--- config.mk ---
export PLATFORM = asap7
export DESIGN_NAME = majority_logic_primitive
export DESIGN_NICKNAME = d
export VERILOG_FILES = /design/src/rtl/majority_logic_primitive.sv
export SDC_FILE = /design/constraint.sdc
export NUM_CORES = 1
export LEC_CHECK = 0
export BUFFER_PORTS_ARGS = -buffer_cell BUFx4_ASAP7_75t_R
export CORE_AREA = 1 1 5.1 5.3
export CORNER = BC
export DETAILED_ROUTE_END_ITERATION = 7
export DIE_AREA = 0 0 6.1 6.3
export HOLD_SLACK_MARGIN = 3.0
export PLACE_DENSITY = 0.44
export SLEW_MARGIN = 5
export SYNTH_ARGS = -nofsm -noshare
export SYNTH_HDL_FRONTEND = slang
export SYNTH_SLANG_ARGS = --single-unit
--- constraint.sdc ---
# times in ps, capacitances in fF
create_clock -name clk -period 187 [get_ports clk]
set_input_delay 37.4 -clock clk [delete_from_list [all_inputs] [get_ports clk]]
set_output_delay 37.4 -clock clk [all_outputs]
set_load 2 [all_outputs]
--- src/rtl/majority_logic_primitive.sv ---
// Bitwise 4-input threshold voter with a combinational result and a registered
// copy (result, 2-of-4 tie flag, valid strobe) for synchronous consumers.
module majority_logic_primitive #(
  parameter int WIDTH     = 1,
  parameter int THRESHOLD = 3
) (
  input  logic             clk,
  input  logic             rst_n,
  input  logic [WIDTH-1:0] a,
  input  logic [WIDTH-1:0] b,
  input  logic [WIDTH-1:0] c,
  input  logic [WIDTH-1:0] d,
  input  logic             in_valid,
  output logic [WIDTH-1:0] y,
  output logic [WIDTH-1:0] y_q,
  output logic [WIDTH-1:0] tie_q,
  output logic             out_valid
);

  if (THRESHOLD < 1 || THRESHOLD > 4) begin : g_bad_threshold
    $error("majority_logic_primitive: THRESHOLD must be in 1..4");
  end

  if (WIDTH < 1) begin : g_bad_width
    $error("majority_logic_primitive: WIDTH must be at least 1");
  end

  // OR of ANDs over every input subset of size >= THRESHOLD. Being monotone,
  // unknown inputs only yield x when the known ones cannot decide the vote.
  function automatic logic vote(input logic [3:0] v);
    logic       acc;
    logic       term;
    logic [3:0] sel;
    acc = 1'b0;
    for (int m = 1; m < 16; m++) begin
      sel = 4'(m);
      if ($countones(sel) >= THRESHOLD) begin
        term = 1'b1;
        for (int k = 0; k < 4; k++) begin
          if (sel[k]) term = term & v[k];
        end
        acc = acc | term;
      end
    end
    return acc;
  endfunction

  function automatic logic [2:0] count_ones(input logic [3:0] v);
    return {2'b00, v[0]} + {2'b00, v[1]} + {2'b00, v[2]} + {2'b00, v[3]};
  endfunction

  logic [WIDTH-1:0] tie;

  for (genvar i = 0; i < WIDTH; i++) begin : g_lane
    always_comb begin
      y[i]   = vote({d[i], c[i], b[i], a[i]});
      tie[i] = (count_ones({d[i], c[i], b[i], a[i]}) == 3'd2);
    end
  end

  // Results only advance on qualified samples; the strobe tracks in_valid.
  always_ff @(posedge clk or negedge rst_n) begin
    if (!rst_n) begin
      y_q       <= '0;
      tie_q     <= '0;
      out_valid <= 1'b0;
    end else begin
      out_valid <= in_valid;
      if (in_valid) begin
        y_q   <= y;
        tie_q <= tie;
      end
    end
  end

endmodule

* Word level (Yosys, flattened, before mapping) *
Cells that the tools add are included.

word-level totals
  bits in registers = 3
  bits in latches = 0
  RAM bits = 0
  bits in read-only memories = 0
  bits of input ports = 7
  output and inout port bits = 4
  logic and storage cells = 19
  memories kept = 0

cells by class
  add/sub/neg operators = 3
  multipliers = 0
  divide/modulo/power cells = 0
  magnitude comparators = 0
  equality and inequality tests = 1
  shift operators = 0
  multiplexer cells = 0
  bitwise logic cells = 12
  reductions and logical operators = 0

operators with widths
  operator                                        number
  bitwise AND 1 bit                               8
  bitwise OR 1 bit                                4
  adder 2 x 1 -> 3 bit                            1
  adder 3 x 1 -> 3 bit                            1
  == test 3 x 2 -> 1 bit (second input constant)  1
  adder 1 x 1 -> 2 bit                            1

* Logic depth before layout (Yosys ltp) *
Gate-level depths: netlist (run 1).

  depth after elaboration = 6
  depth in mapped cells = 3
  gate-level depth less buffers = 3

* Least setup slack after synthesis (run 1) *
Ideal clock, no wire load.

  kind = input-to-output
  from = in d
  to = out y
  data arrival time = 76.7 ps
  required time = 149.6 ps
  slack = 72.9 ps
  stages = 2
  path buffers = 0
  cell sequence = MAJx2 AO22x2

between the ends
  cells in the longest elaborated chain, start to end = 5
  elaborated cells between the ends (all ways) = 8
  classes of those cells = 8 x bitwise

ends and longest elaborated chain
  element                         RTL line  RTL
  start: declaration              12        input logic [WIDTH-1:0] d,
  bitwise AND 1 bit               40        if (sel[k]) term = term & v[k];
  bitwise OR 1 bit (3 in series)  42        acc = acc | term;
  bitwise OR 1 bit (*)            42
  end: declaration                14        output logic [WIDTH-1:0] y,

Mark *: on every way between the ends. The rest lies on a longest branch, timed or not.

* Worst setup path in the final report (run 1) *
Same ends and word-level chain as after synthesis.

==> out/summary.log, run 1 <==
[synthesis] fraction of synthesized cell area in xor and xnor cells 0.109
[synthesis] most area-consuming cells after synthesis DFFASRHQNx1_ASAP7_75t_R 39%, XOR2x2_ASAP7_75t_R 11%, OA31x2_ASAP7_75t_R 7.5%, INVx1_ASAP7_75t_R 6.0%, NAND2x1_ASAP7_75t_R 6.0%
[timing] final hold slack 8.32 ps
[placed_design] routability-driven placement congestion ratio 0.458
[timing] Slew HR 0.916
[detailed_routing] Pre-Repair DR Iteration Count 2
[placed_design] number of placed instances, taps included 63
[critical_path] ordered cell list for the critical path BUFx4 -> MAJx2 -> AO22x2 -> BUFx4
[global_route] Congestion Overflow GR 0
[critical_path] Arr. time, crit path 116 ps
[power_and_ir_drop] Cell Pwr Density 17700 nW/um^2
[synthesis] post-synthesis compound-gate area fraction 0.204
[placed_design] Post-Place Setup Slack 33.0 ps
[detailed_routing] remaining design rule violation count 0
[critical_path] maximum cell stage delay along the critical path 21 ps
[synthesis] synth unique cells 13
[placed_design] half-perimeter wire length after placement 48.1 um
[clocking] post-cts sizing count 0
[clocking] H-Tree Level Count 1
[global_route] most heavily used metal layer in global routing M2
[cells_and_area] growth of design area from synthesis to finish 77.6%
[timing] unrepaired setup endpoints after global routing false
[global_route] largest net degree at the start of global routing 6
[synthesis] Mapped Avg Cell Area 0.140 um^2
[critical_path] CP dominant cell by count BUFx4_ASAP7_75t_R
[global_route] M3 global-route usage 0.0293
[timing] setup TNS 0 ps
[critical_path] kind of critical path in2out
[cells_and_area] diode count 0
[critical_path] worst-path cell with the longest stage delay MAJx2_ASAP7_75t_R
[global_route] Global Route Usage Sum 0.0202
[hold_path] class of the tightest hold or removal check in2async
[placed_design] placed standard-cell area 4.91 um^2
[power_and_ir_drop] leakage component of the power 2.44 nW
[timing] period utilization 0.821
[timing] Achievable Freq 6510 MHz
[die] Horiz. Die Dim 6.10 um
[global_route] vias in the first global route 239
[die] die area 38.4 um^2
[detailed_routing] post-route antenna net violation count 0
[detailed_routing] routed length per instance 0.791 um
[synthesis] leading area contributor after synthesis DFFASRHQNx1_ASAP7_75t_R
[timing] fin. max-slew vios 0
[die] number of rows in the core area 15
[clocking] clock transition time at the flip-flop clock pins of the worst setup and hold paths 7 ps
[cells_and_area] final design instance area without fill 5.21 um^2
[die] number of I/O pins 11
[clocking] number of CTS-inserted buffers 3
[critical_path] Startpoint Class primary input
[critical_path] capturing element type of the critical path output pin
[critical_path] CP Data Required Time 150 ps
[synthesis] total standard cell area after synthesis 2.93 um^2
[run] reported max-cap violation count 0
[detailed_routing] vias after detailed routing 214
[synthesis] post-synthesis instance total 21
[global_route] global routing M2 resource utilization 0.0348
[synthesis] FF+latch count, synth 3
[placed_design] Port Buffer Count 10
[detailed_routing] via density per instance 3.19
[timing] Period minus WS final 154 ps
[timing] Clock Skew 0 ps
[timing] final setup slack of the worst path 33.4 ps
[clocking] Hold-fix buffers, CTS 0
[critical_path] top fanout value on the critical path 4
[clocking] Clock Sinks 3
[clocking] CTS tree built
[detailed_routing] number of DRC markers after the initial detailed-route iteration 2
[synthesis] dominant combinational cell family by area after synthesis compound AO/OA/AOI/OAI gates
[global_route] M4 Usage GRT 0.0126
[timing] Worst Tran Pin Value 26.7 ps
[die] core box area 16.4 um^2
[clocking] clock latency of the later-clocked register in the worst-skew pair 25 ps
[clocking] root buffer cell BUFx2_ASAP7_75t_R
[cells_and_area] number of standard cells in the layout, taps in and fillers out 67
[cells_and_area] number of nets in the layout 45
[die] die height 6.30 um
[status] result of the run finished clean
[timing] number of failing hold endpoints at the final stage 0
[timing] number of endpoints failing setup at the final stage 0
[power_and_ir_drop] worst-case vdd ir drop 3.36 mV
[global_route] first-pass GRT wire length 88 um
[detailed_routing] total wire length 53 um
[synthesis] adder-cell area share of the yosys netlist 0.0448
[synthesis] post-synthesis share of cell area spent on and, or, nand and nor gates 0.179
[synthesis] fraction of synthesized cell area taken by the top area cell type 0.388
[clocking] post-CTS setup buffer count 0
[synthesis] sequential area share after synthesis 0.388
[die] starting density of the core 0.179
[clocking] clock buffer depth 2
[cells_and_area] share of post-route cells with drive strength above 1 0.568
[synthesis] yosys synthesis warning count 1
-- cells by family after synthesis --
family / Yosys count
simple gates: 6
fa+ha+maj: 1
xor+xnor: 2
other cells: 1
compound gates: 4
buf+inv: 4
flops: 3
-- flip-flops by register name, summed over array words and instances, names as in the netlist --
register / count
y_q: 1
tie_q: 1
out_valid: 1
-- cell usage in the layout, fill, tap and decap left out, types with 2 or more instances in the layout --
master	synthesis	final
NOR2x1_ASAP7_75t_R	2	2
BUFx2_ASAP7_75t_R	0	4
INVx1_ASAP7_75t_R	4	4
BUFx4_ASAP7_75t_R	0	10
XOR2x2_ASAP7_75t_R	2	2
NAND2x1_ASAP7_75t_R	2	2
DFFASRHQNx1_ASAP7_75t_R	3	3
TIEHIx1_ASAP7_75t_R	1	3
-- Yosys cell counts --
| master | n |
|---|---|
| OA31x2_ASAP7_75t_R | 1 |
| MAJx2_ASAP7_75t_R | 1 |
| INVx1_ASAP7_75t_R | 4 |
| AO22x1_ASAP7_75t_R | 1 |
| NOR2x1_ASAP7_75t_R | 2 |
| XOR2x2_ASAP7_75t_R | 2 |
| OA21x2_ASAP7_75t_R | 1 |
| DFFASRHQNx1_ASAP7_75t_R | 3 |
| AND2x2_ASAP7_75t_R | 1 |
| AO22x2_ASAP7_75t_R | 1 |
| AND3x1_ASAP7_75t_R | 1 |
| NAND2x1_ASAP7_75t_R | 2 |
| TIEHIx1_ASAP7_75t_R | 1 |
-- stage by stage --
stage | util | power, W
floorplan | - | 0.0000385
global placement | 0.300 | 0.0000518
detailed placement | 0.300 | 0.0000520
CTS | 0.317 | 0.0000931
global route | 0.317 | 0.0000950
finish | 0.317 | 0.0000923
-- worst max-delay path, delay by kind of cell --
kind            cells  cell delay (ps)
compound gates      1               19
fa+ha+maj           1               21
buf+inv             2               38
-- cell type report --
class	count	area (um^2)
tie	3	0.131
sequential	3	1.14
tap	30	0.875
fill	86	11.2
timing repair buffer	10	1.02
multi-input combinational	13	1.57
clock buffer	4	0.292
inverter	4	0.175
-- worst paths after layout --
check | from | end | slack [ps] | depth (start not counted)
min | rst_n | out_valid | 8 | 1
max | d | y | 33 | 4
max in group asynchronous | rst_n | y_q | 168 | 1
max reg2reg | tie_q | tie_q | 99 | 2
min reg2reg | y_q | y_q | 49 | 2
min in group clk | in_valid | out_valid | 17 | 1
-- metal layers --
metal	wire length (um)	vias to the layer above
M3	20	15
M4	6	4
M2	21	100
M1	-	95
M7	0	-
M5	5	0
M6	0	0
-- report_power, final --
part | switching [W] | internal [W] | total [W]
logic | 0.0000102 | 0.0000165 | 0.0000267
clock network | 0.0000131 | 0.0000279 | 0.0000410
registers | 0.00000166 | 0.0000229 | 0.0000246
Power figures use the tool's default switching activity.
==> run 2, diff against run 1 <==
- clock period: 187 -> 150 ps (I/O delays scaled with it)
==> run 2 against run 1 <==
  * Combinational power up 27%
  * Via count up 1.9%
  * Core utilization up 0.44 points
  * Final area up 1.4%
  * Clock power up 24%
  * Die area unchanged
  * Total power up 25%
  * Largest cell class unchanged
  * Highest routed layer unchanged
==> out/summary.log, run 2 (same netlist as run 1, synthesis figures left out) <==
[global_route] first-pass GRT wire length 89 um [+1.1%]
[critical_path] r2r setup slk 62 ps [-37 ps]
[detailed_routing] total M4 wirelength after detailed routing 6 um [unchanged]
[timing] number of endpoints failing setup at the final stage 0 [unchanged]
[placed_design] Post-Place Setup Slack 10.8 ps [-22.2 ps]
[detailed_routing] vias after detailed routing 218 [+1.9%]
[die] core box area 16.4 um^2 [unchanged]
[placed_design] routability-driven placement congestion ratio 0.458 [unchanged]
[timing] period utilization 0.925
[global_route] Congestion Overflow GR 0 [unchanged]
[die] die height 6.30 um [unchanged]
[power_and_ir_drop] Cell Pwr Density 21900 nW/um^2 [+24%]
[detailed_routing] total wire length 53 um [unchanged]
[timing] Clock Skew 0 ps [unchanged]
[clocking] number of CTS-inserted buffers 3 [unchanged]
[cells_and_area] Largest regs out_valid x1, tie_q x1, y_q x1
[clocking] CTS tree built
[timing] Worst Tran Pin Value 26.7 ps [unchanged]
[cells_and_area] share of post-route cells with drive strength above 1 0.579 [+0.0114]
[hold_path] hold path startpoint in_valid
[detailed_routing] number of DRC markers after the initial detailed-route iteration 2 [unchanged]
[critical_path] Arr. time, crit path 109 ps [-7 ps]
[global_route] Global Route Usage Sum 0.0202 [unchanged]
[clocking] Hold-fix buffers, CTS 1 [+1]
[detailed_routing] routed length per instance 0.779 um [-1.5%]
[power_and_ir_drop] worst-case vdd ir drop 4.19 mV [+25%]
[clocking] clock transition time at the flip-flop clock pins of the worst setup and hold paths 7 ps [about the same]
[placed_design] half-perimeter wire length after placement 48.1 um [unchanged]
[detailed_routing] via density per instance 3.21 [+0.37%]
[hold_path] class of the tightest hold or removal check in2reg
[clocking] clock buffer depth 2 [unchanged]
[timing] unrepaired setup endpoints after global routing false
[die] number of rows in the core area 15 [unchanged]
[die] starting density of the core 0.179 [unchanged]
[clocking] Clock Sinks 3 [unchanged]
[placed_design] Port Buffer Count 10 [unchanged]
[clocking] clock latency of the later-clocked register in the worst-skew pair 25 ps [about the same]
[detailed_routing] remaining design rule violation count 0 [unchanged]
[power_and_ir_drop] leakage component of the power 2.48 nW [+1.8%]
[timing] Achievable Freq 7200 MHz
[critical_path] Startpoint Class primary input
[detailed_routing] wire length on M2 21 um [unchanged]
[status] result of the run finished clean
[timing] Period minus WS final 139 ps
[critical_path] top fanout value on the critical path 4 [unchanged]
[detailed_routing] M3 wire len 20 um [unchanged]
[die] die area 38.4 um^2 [unchanged]
[timing] fin. max-slew vios 0 [unchanged]
[die] Horiz. Die Dim 6.10 um [unchanged]
[die] number of I/O pins 11 [unchanged]
[clocking] post-CTS setup buffer count 0 [unchanged]
[run] reported max-cap violation count 0 [unchanged]
[timing] final hold slack 10.0 ps [+1.71 ps]
[detailed_routing] Pre-Repair DR Iteration Count 2 [unchanged]
[clocking] H-Tree Level Count 1 [unchanged]
[detailed_routing] post-route antenna net violation count 0 [unchanged]
[critical_path] kind of critical path in2out
[critical_path] path depth of the worst reg2reg path 2 [unchanged]
[cells_and_area] diode count 0 [unchanged]
[timing] Slew HR 0.916 [unchanged]
[cells_and_area] growth of design area from synthesis to finish 80.1%
[global_route] vias in the first global route 242 [+1.3%]
[timing] final setup slack of the worst path 11.2 ps [-22.2 ps]
[clocking] root buffer cell BUFx2_ASAP7_75t_R
[cells_and_area] number of nets in the layout 46 [+2.2%]
[timing] number of failing hold endpoints at the final stage 0 [unchanged]
[hold_path] worst hold path endpoint out_valid
[clocking] post-cts sizing count 0 [unchanged]
[cells_and_area] leading cell types in the layout, fill and taps excluded 10 x BUFx4_ASAP7_75t_R, 5 x BUFx2_ASAP7_75t_R, 4 x INVx1_ASAP7_75t_R
[global_route] largest net degree at the start of global routing 6 [unchanged]
[critical_path] destination of the worst register-to-register timing path tie_q
[critical_path] CP Data Required Time 120 ps [-30 ps]
[critical_path] worst reg2reg startpoint tie_q
[timing] setup TNS 0 ps [unchanged]
[hold_path] Worst Hold Depth 1
[critical_path] capturing element type of the critical path output pin
[cells_and_area] most frequent standard cell in the layout excluding fill and tap cells BUFx4_ASAP7_75t_R
## run 2: cell types whose count changed in the layout (fill, tap and decap cells not counted), sizes merged
cell,delta
BUF,+1
## run 2: final cells by class
cell class	count	area (um^2)
tie	3	0.131
clock buffer	4	0.292
multi-input combinational	13	1.57
timing repair buffer	11	1.09
sequential	3	1.14
inverter	4	0.175
fill	86	11.1
tap	30	0.875
## run 2: metal layers
layer	part of all wire	vias to the layer above	GRT usage
M7	0	-	0
M5	0.094	0	0.0261
M6	0	0	0
M4	0.11	4	0.0126
M1	-	97	-
M2	0.40	102	0.0348
M3	0.38	15	0.0293
## run 2: stage by stage
| step | instance area [um^2] | instances | utilization | total power, W |
|---|---|---|---|---|
| 3_3_place_gp | 4.91 | 63 | 0.300 | 0.0000646 |
| 6_report | 5.28 | 68 | 0.322 | 0.000116 |
| 4_1_cts | 5.28 | 68 | 0.322 | 0.000117 |
| 2_1_floorplan | 3.02 | 23 | - | 0.0000479 |
| 5_1_grt | 5.28 | 68 | 0.322 | 0.000119 |
| 3_5_place_dp | 4.91 | 63 | 0.300 | 0.0000649 |
## run 2: worst max-delay path by stage
stage,startpoint,cells after the start,end
5_1_grt,d,4,y
2_1_floorplan,c,3,tie_q
3_3_place_gp,d,4,y
3_5_place_dp,d,4,y
4_1_cts,d,4,y
6_report,d,4,y
## run 2: power breakdown
| part | total [W] | leakage, nW | internal (W) | switching, W |
|---|---|---|---|---|
| Clock | 0.0000510 | 0.174 | 0.0000348 | 0.0000162 |
| Combinational | 0.0000339 | 1.95 | 0.0000210 | 0.0000129 |
| Sequential | 0.0000307 | 0.358 | 0.0000286 | 0.00000207 |
## run 2: worst max-delay path, stage by stage
cell and delay (ps):
BUFx4_ASAP7_75t_R 18, MAJx2_ASAP7_75t_R 21, AO22x2_ASAP7_75t_R 19, BUFx4_ASAP7_75t_R 19
==> run 3, diff against run 2 <==
- ABC_AREA: unset -> 1
- PLACE_DENSITY: 0.44 -> 0.4
==> run 3 against run 2 <==
  * Register-to-register slack about the same
  * Global-route usage fell by 0.17 points
  * Final area is 12% lower
  * Sequential cell count unchanged
  * Total power is 6.3% lower
  * Clock power shrank 2%
  * Area after synthesis shrank 22%
  * Count of clock-buffer cells in the layout did not move
  * Core utilization decreased by 3.9 points
  * Critical path depth unchanged
  * Sequential share of layout area up 3.0 points
  * Setup slack improved by 12 ps
==> out/summary.log, run 3 <==
[clocking] root buffer cell BUFx2_ASAP7_75t_R
[critical_path] r2r setup slk 61 ps [about the same]
[clocking] Clock Sinks 3 [unchanged]
[synthesis] FF+latch count, synth 3 [unchanged]
[synthesis] post-synthesis compound-gate area fraction 0.229 [+0.0253]
[timing] Clock Skew 0 ps [unchanged]
[timing] period utilization 0.847 [-0.0781]
[die] die height 6.30 um [unchanged]
[synthesis] post-synthesis instance total 16 [-24%]
[critical_path] capturing element type of the critical path output pin
[critical_path] kind of critical path in2out
[synthesis] synth unique cells 10 [-3]
[timing] Slew HR 0.913 [-0.00294]
[synthesis] fraction of synthesized cell area in xor and xnor cells 0 [-0.109]
[detailed_routing] vias after detailed routing 188 [-14%]
[synthesis] sequential area share after synthesis 0.497 [+0.109]
[detailed_routing] wire length on M2 16 um [-24%]
[clocking] CTS tree built
[global_route] Global Route Usage Sum 0.0185 [-0.00172]
[synthesis] Mapped Avg Cell Area 0.143 um^2 [+2.5%]
[timing] number of failing hold endpoints at the final stage 0 [unchanged]
[critical_path] Largest delay share family, worst path buffers and inverters
[critical_path] top fanout value on the critical path 3 [-1]
[detailed_routing] remaining design rule violation count 0 [unchanged]
[timing] unrepaired setup endpoints after global routing false
[placed_design] number of placed instances, taps included 58 [-7.9%]
[critical_path] path depth of the worst reg2reg path 3 [+1]
[global_route] global routing M2 resource utilization 0.0338 [-0.000953]
[synthesis] dominant cell by count in the synthesized netlist DFFASRHQNx1_ASAP7_75t_R
[power_and_ir_drop] sequential cell fraction of total power 0.272 [+0.007]
[hold_path] worst hold path endpoint out_valid
[die] core box area 16.4 um^2 [unchanged]
[global_route] Congestion Overflow GR 0 [unchanged]
[critical_path] destination of the worst register-to-register timing path y_q
[clocking] clock latency of the later-clocked register in the worst-skew pair 25 ps [about the same]
[die] die area 38.4 um^2 [unchanged]
[global_route] largest net degree at the start of global routing 5 [-1]
[synthesis] leading area contributor after synthesis DFFASRHQNx1_ASAP7_75t_R
[cells_and_area] leading cell types in the layout, fill and taps excluded 10 x BUFx4_ASAP7_75t_R, 5 x BUFx2_ASAP7_75t_R, 3 x DFFASRHQNx1_ASAP7_75t_R, 3 x TIEHIx1_ASAP7_75t_R
[detailed_routing] total wire length 44 um [-17%]
[hold_path] class of the tightest hold or removal check in2reg
[power_and_ir_drop] switching power of the nets 0.0000291 W [-6.9%]
[power_and_ir_drop] worst-case vdd ir drop 3.37 mV [-20%]
[cells_and_area] most frequent standard cell in the layout excluding fill and tap cells BUFx4_ASAP7_75t_R
[timing] fin. max-slew vios 0 [unchanged]
[global_route] M3 global-route usage 0.0260 [-0.00325]
[synthesis] post-synthesis share of cell area spent on and, or, nand and nor gates 0.191 [+0.0120]
[critical_path] CP dominant cell by count BUFx4_ASAP7_75t_R
[critical_path] ordered cell list for the critical path BUFx4 -> OAI22x1 -> NOR2x1 -> BUFx4
[power_and_ir_drop] logic gate share of total power 0.268 [-0.025]
[critical_path] Startpoint Class primary input
[synthesis] most area-consuming cells after synthesis DFFASRHQNx1_ASAP7_75t_R 50%, OAI21x1_ASAP7_75t_R 10%, AND2x2_ASAP7_75t_R 7.6%, OR2x2_ASAP7_75t_R 7.6%, AOI22x1_ASAP7_75t_R 6.4%
[cells_and_area] share of post-route cells with drive strength above 1 0.606 [+0.0271]
[hold_path] Worst Hold Depth 1 [unchanged]
[die] Horiz. Die Dim 6.10 um [unchanged]
[cells_and_area] growth of design area from synthesis to finish 103%
[cells_and_area] number of nets in the layout 41 [-11%]
[timing] number of endpoints failing setup at the final stage 0 [unchanged]
[cells_and_area] core occupancy in the finished layout 0.283 [-0.0391]
[hold_path] hold path startpoint in_valid
[power_and_ir_drop] part of the power in the clock network 0.460 [+0.018]
[critical_path] buffering stage count on the worst path with inverters included 2 [unchanged]
[placed_design] Port Buffer Count 10 [unchanged]
[detailed_routing] via density per instance 2.98 [-6.9%]
[status] result of the run finished clean
[critical_path] worst-path cell with the longest stage delay BUFx4_ASAP7_75t_R
[clocking] H-Tree Level Count 1 [unchanged]
[run] reported max-cap violation count 0 [unchanged]
[synthesis] ranking of synthesized cells by instance count 3 x DFFASRHQNx1_ASAP7_75t_R, 2 x AND2x2_ASAP7_75t_R, 2 x INVx1_ASAP7_75t_R, 2 x OAI21x1_ASAP7_75t_R, 2 x OR2x2_ASAP7_75t_R
[timing] Achievable Freq 7870 MHz [+9.2%]
[critical_path] maximum cell stage delay along the critical path 21 ps [about the same]
[timing] setup TNS 0 ps [unchanged]
[critical_path] worst reg2reg startpoint y_q
[timing] Period minus WS final 127 ps [-11.7 ps]
[detailed_routing] number of DRC markers after the initial detailed-route iteration 8 [+6]
[synthesis] total standard cell area after synthesis 2.29 um^2 [-22%]
[synthesis] adder-cell area share of the yosys netlist 0 [-0.0448]
[clocking] clock transition time at the flip-flop clock pins of the worst setup and hold paths 7 ps [about the same]
[detailed_routing] M3 wire len 17 um [-15%]
[detailed_routing] routed length per instance 0.698 um [-10%]
[die] starting density of the core 0.140 [-0.0391]
[synthesis] dominant combinational cell family by area after synthesis compound AO/OA/AOI/OAI gates
[critical_path] CP Data Required Time 120 ps [about the same]
[power_and_ir_drop] Cell Pwr Density 23400 nW/um^2 [+6.7%]
[detailed_routing] post-route antenna net violation count 0 [unchanged]
[synthesis] top_reg_cell synth DFFASRHQNx1_ASAP7_75t_R
[synthesis] fraction of synthesized cell area taken by the top area cell type 0.497 [+0.109]
[cells_and_area] Largest regs out_valid x1, tie_q x1, y_q x1
[global_route] first-pass GRT wire length 84 um [-5.6%]
[die] number of I/O pins 11 [unchanged]
[synthesis] share of synthesized flip-flops with an asynchronous set or reset 1.00 [unchanged]
[cells_and_area] number of standard cells in the layout, taps in and fillers out 63 [-7.4%]
[global_route] most heavily used metal layer in global routing M2
[global_route] M4 Usage GRT 0.0149 [+0.00229]
[synthesis] yosys synthesis warning count 1 [unchanged]
[placed_design] half-perimeter wire length after placement 41 um [-15%]
[clocking] post-cts sizing count 0 [unchanged]
[detailed_routing] total M4 wirelength after detailed routing 8 um [+33%]
[detailed_routing] Pre-Repair DR Iteration Count 2 [unchanged]
[power_and_ir_drop] switching portion of total power 0.268 [-0.00190]
[power_and_ir_drop] leakage component of the power 2.06 nW [-17%]
[clocking] clock buffer depth 2 [unchanged]
[placed_design] routability-driven placement congestion ratio 0.458 [about the same]
[timing] Worst Tran Pin Value 27.7 ps [+0.941 ps]
[cells_and_area] diode count 0 [unchanged]
[die] number of rows in the core area 15 [unchanged]
[power_and_ir_drop] internal power of the cells 0.0000793 W [-6.0%]
[clocking] number of CTS-inserted buffers 3 [unchanged]
[global_route] vias in the first global route 212 [-12%]
[critical_path] Arr. time, crit path 97 ps [-12 ps]
[run 3: metrics by stage]
step	setup WS [ps]	area (um^2)	hold WS (ps)	total power, W
2_1_floorplan	59.4	2.38	13.1	0.0000429
3_3_place_gp	23.8	4.27	27.7	0.0000584
3_5_place_dp	23.7	4.27	27.7	0.0000585
4_1_cts	22.9	4.64	12.3	0.000109
5_1_grt	20.2	4.64	12.0	0.000112
6_report	22.9	4.64	12.4	0.000108
[run 3: layout make-up]
| cell class | instances | area, um^2 |
|---|---|---|
| Clock buffer | 4 | 0.292 |
| Tap cell | 30 | 0.875 |
| Inverter | 3 | 0.146 |
| Multi-Input combinational cell | 9 | 0.962 |
| Fill cell | 87 | 11.8 |
| Timing Repair Buffer | 11 | 1.09 |
| Tie cell | 3 | 0.131 |
| Sequential cell | 3 | 1.14 |
[run 3: what timing repair did]
| action | in CTS | in global routing |
|---|---|---|
| hold buffers | 1 | 0 |
| hold endpoints to repair | 3 | 0 |
| setup buffers | 0 | 0 |
[run 3: how the worst max path moves through the flow]
stage / start / cells past startpoint / endpoint / slack [ps]
after global placement: c / 4 / y / 24
after detailed placement: c / 4 / y / 24
after global routing: c / 4 / y / 20
after CTS: c / 4 / y / 23
final: c / 4 / y / 23
after floorplan: y_q / 3 / y_q / 59
[run 3: kinds of logic after synthesis]
family	after synthesis
flops	3
buf+inv	3
simple gates	5
compound gates	4
other cells	1
[run 3: power groups by stage]
stage	Clock, W	Combinational [W]	Sequential (W)
2_1_floorplan	0	0.0000133	0.0000296
3_3_place_gp	0	0.0000286	0.0000298
3_5_place_dp	0	0.0000287	0.0000298
4_1_cts	0.0000502	0.0000294	0.0000295
5_1_grt	0.0000516	0.0000305	0.0000296
6_report	0.0000499	0.0000290	0.0000294
[run 3: layer usage]
layer / part of all wire / vias to the layer above
M1: - / 80
M2: 0.36 / 94
M3: 0.39 / 13
M4: 0.18 / 1
M5: 0.023 / 0
M6: 0 / 0
M7: 0 / -
[run 3: worst register-to-register path, stage by stage, from the launching register on]
cell and delay, ps:
DFFASRHQNx1_ASAP7_75t_R 41, INVx2_ASAP7_75t_R 8, OR2x2_ASAP7_75t_R 14, AND2x2_ASAP7_75t_R 13
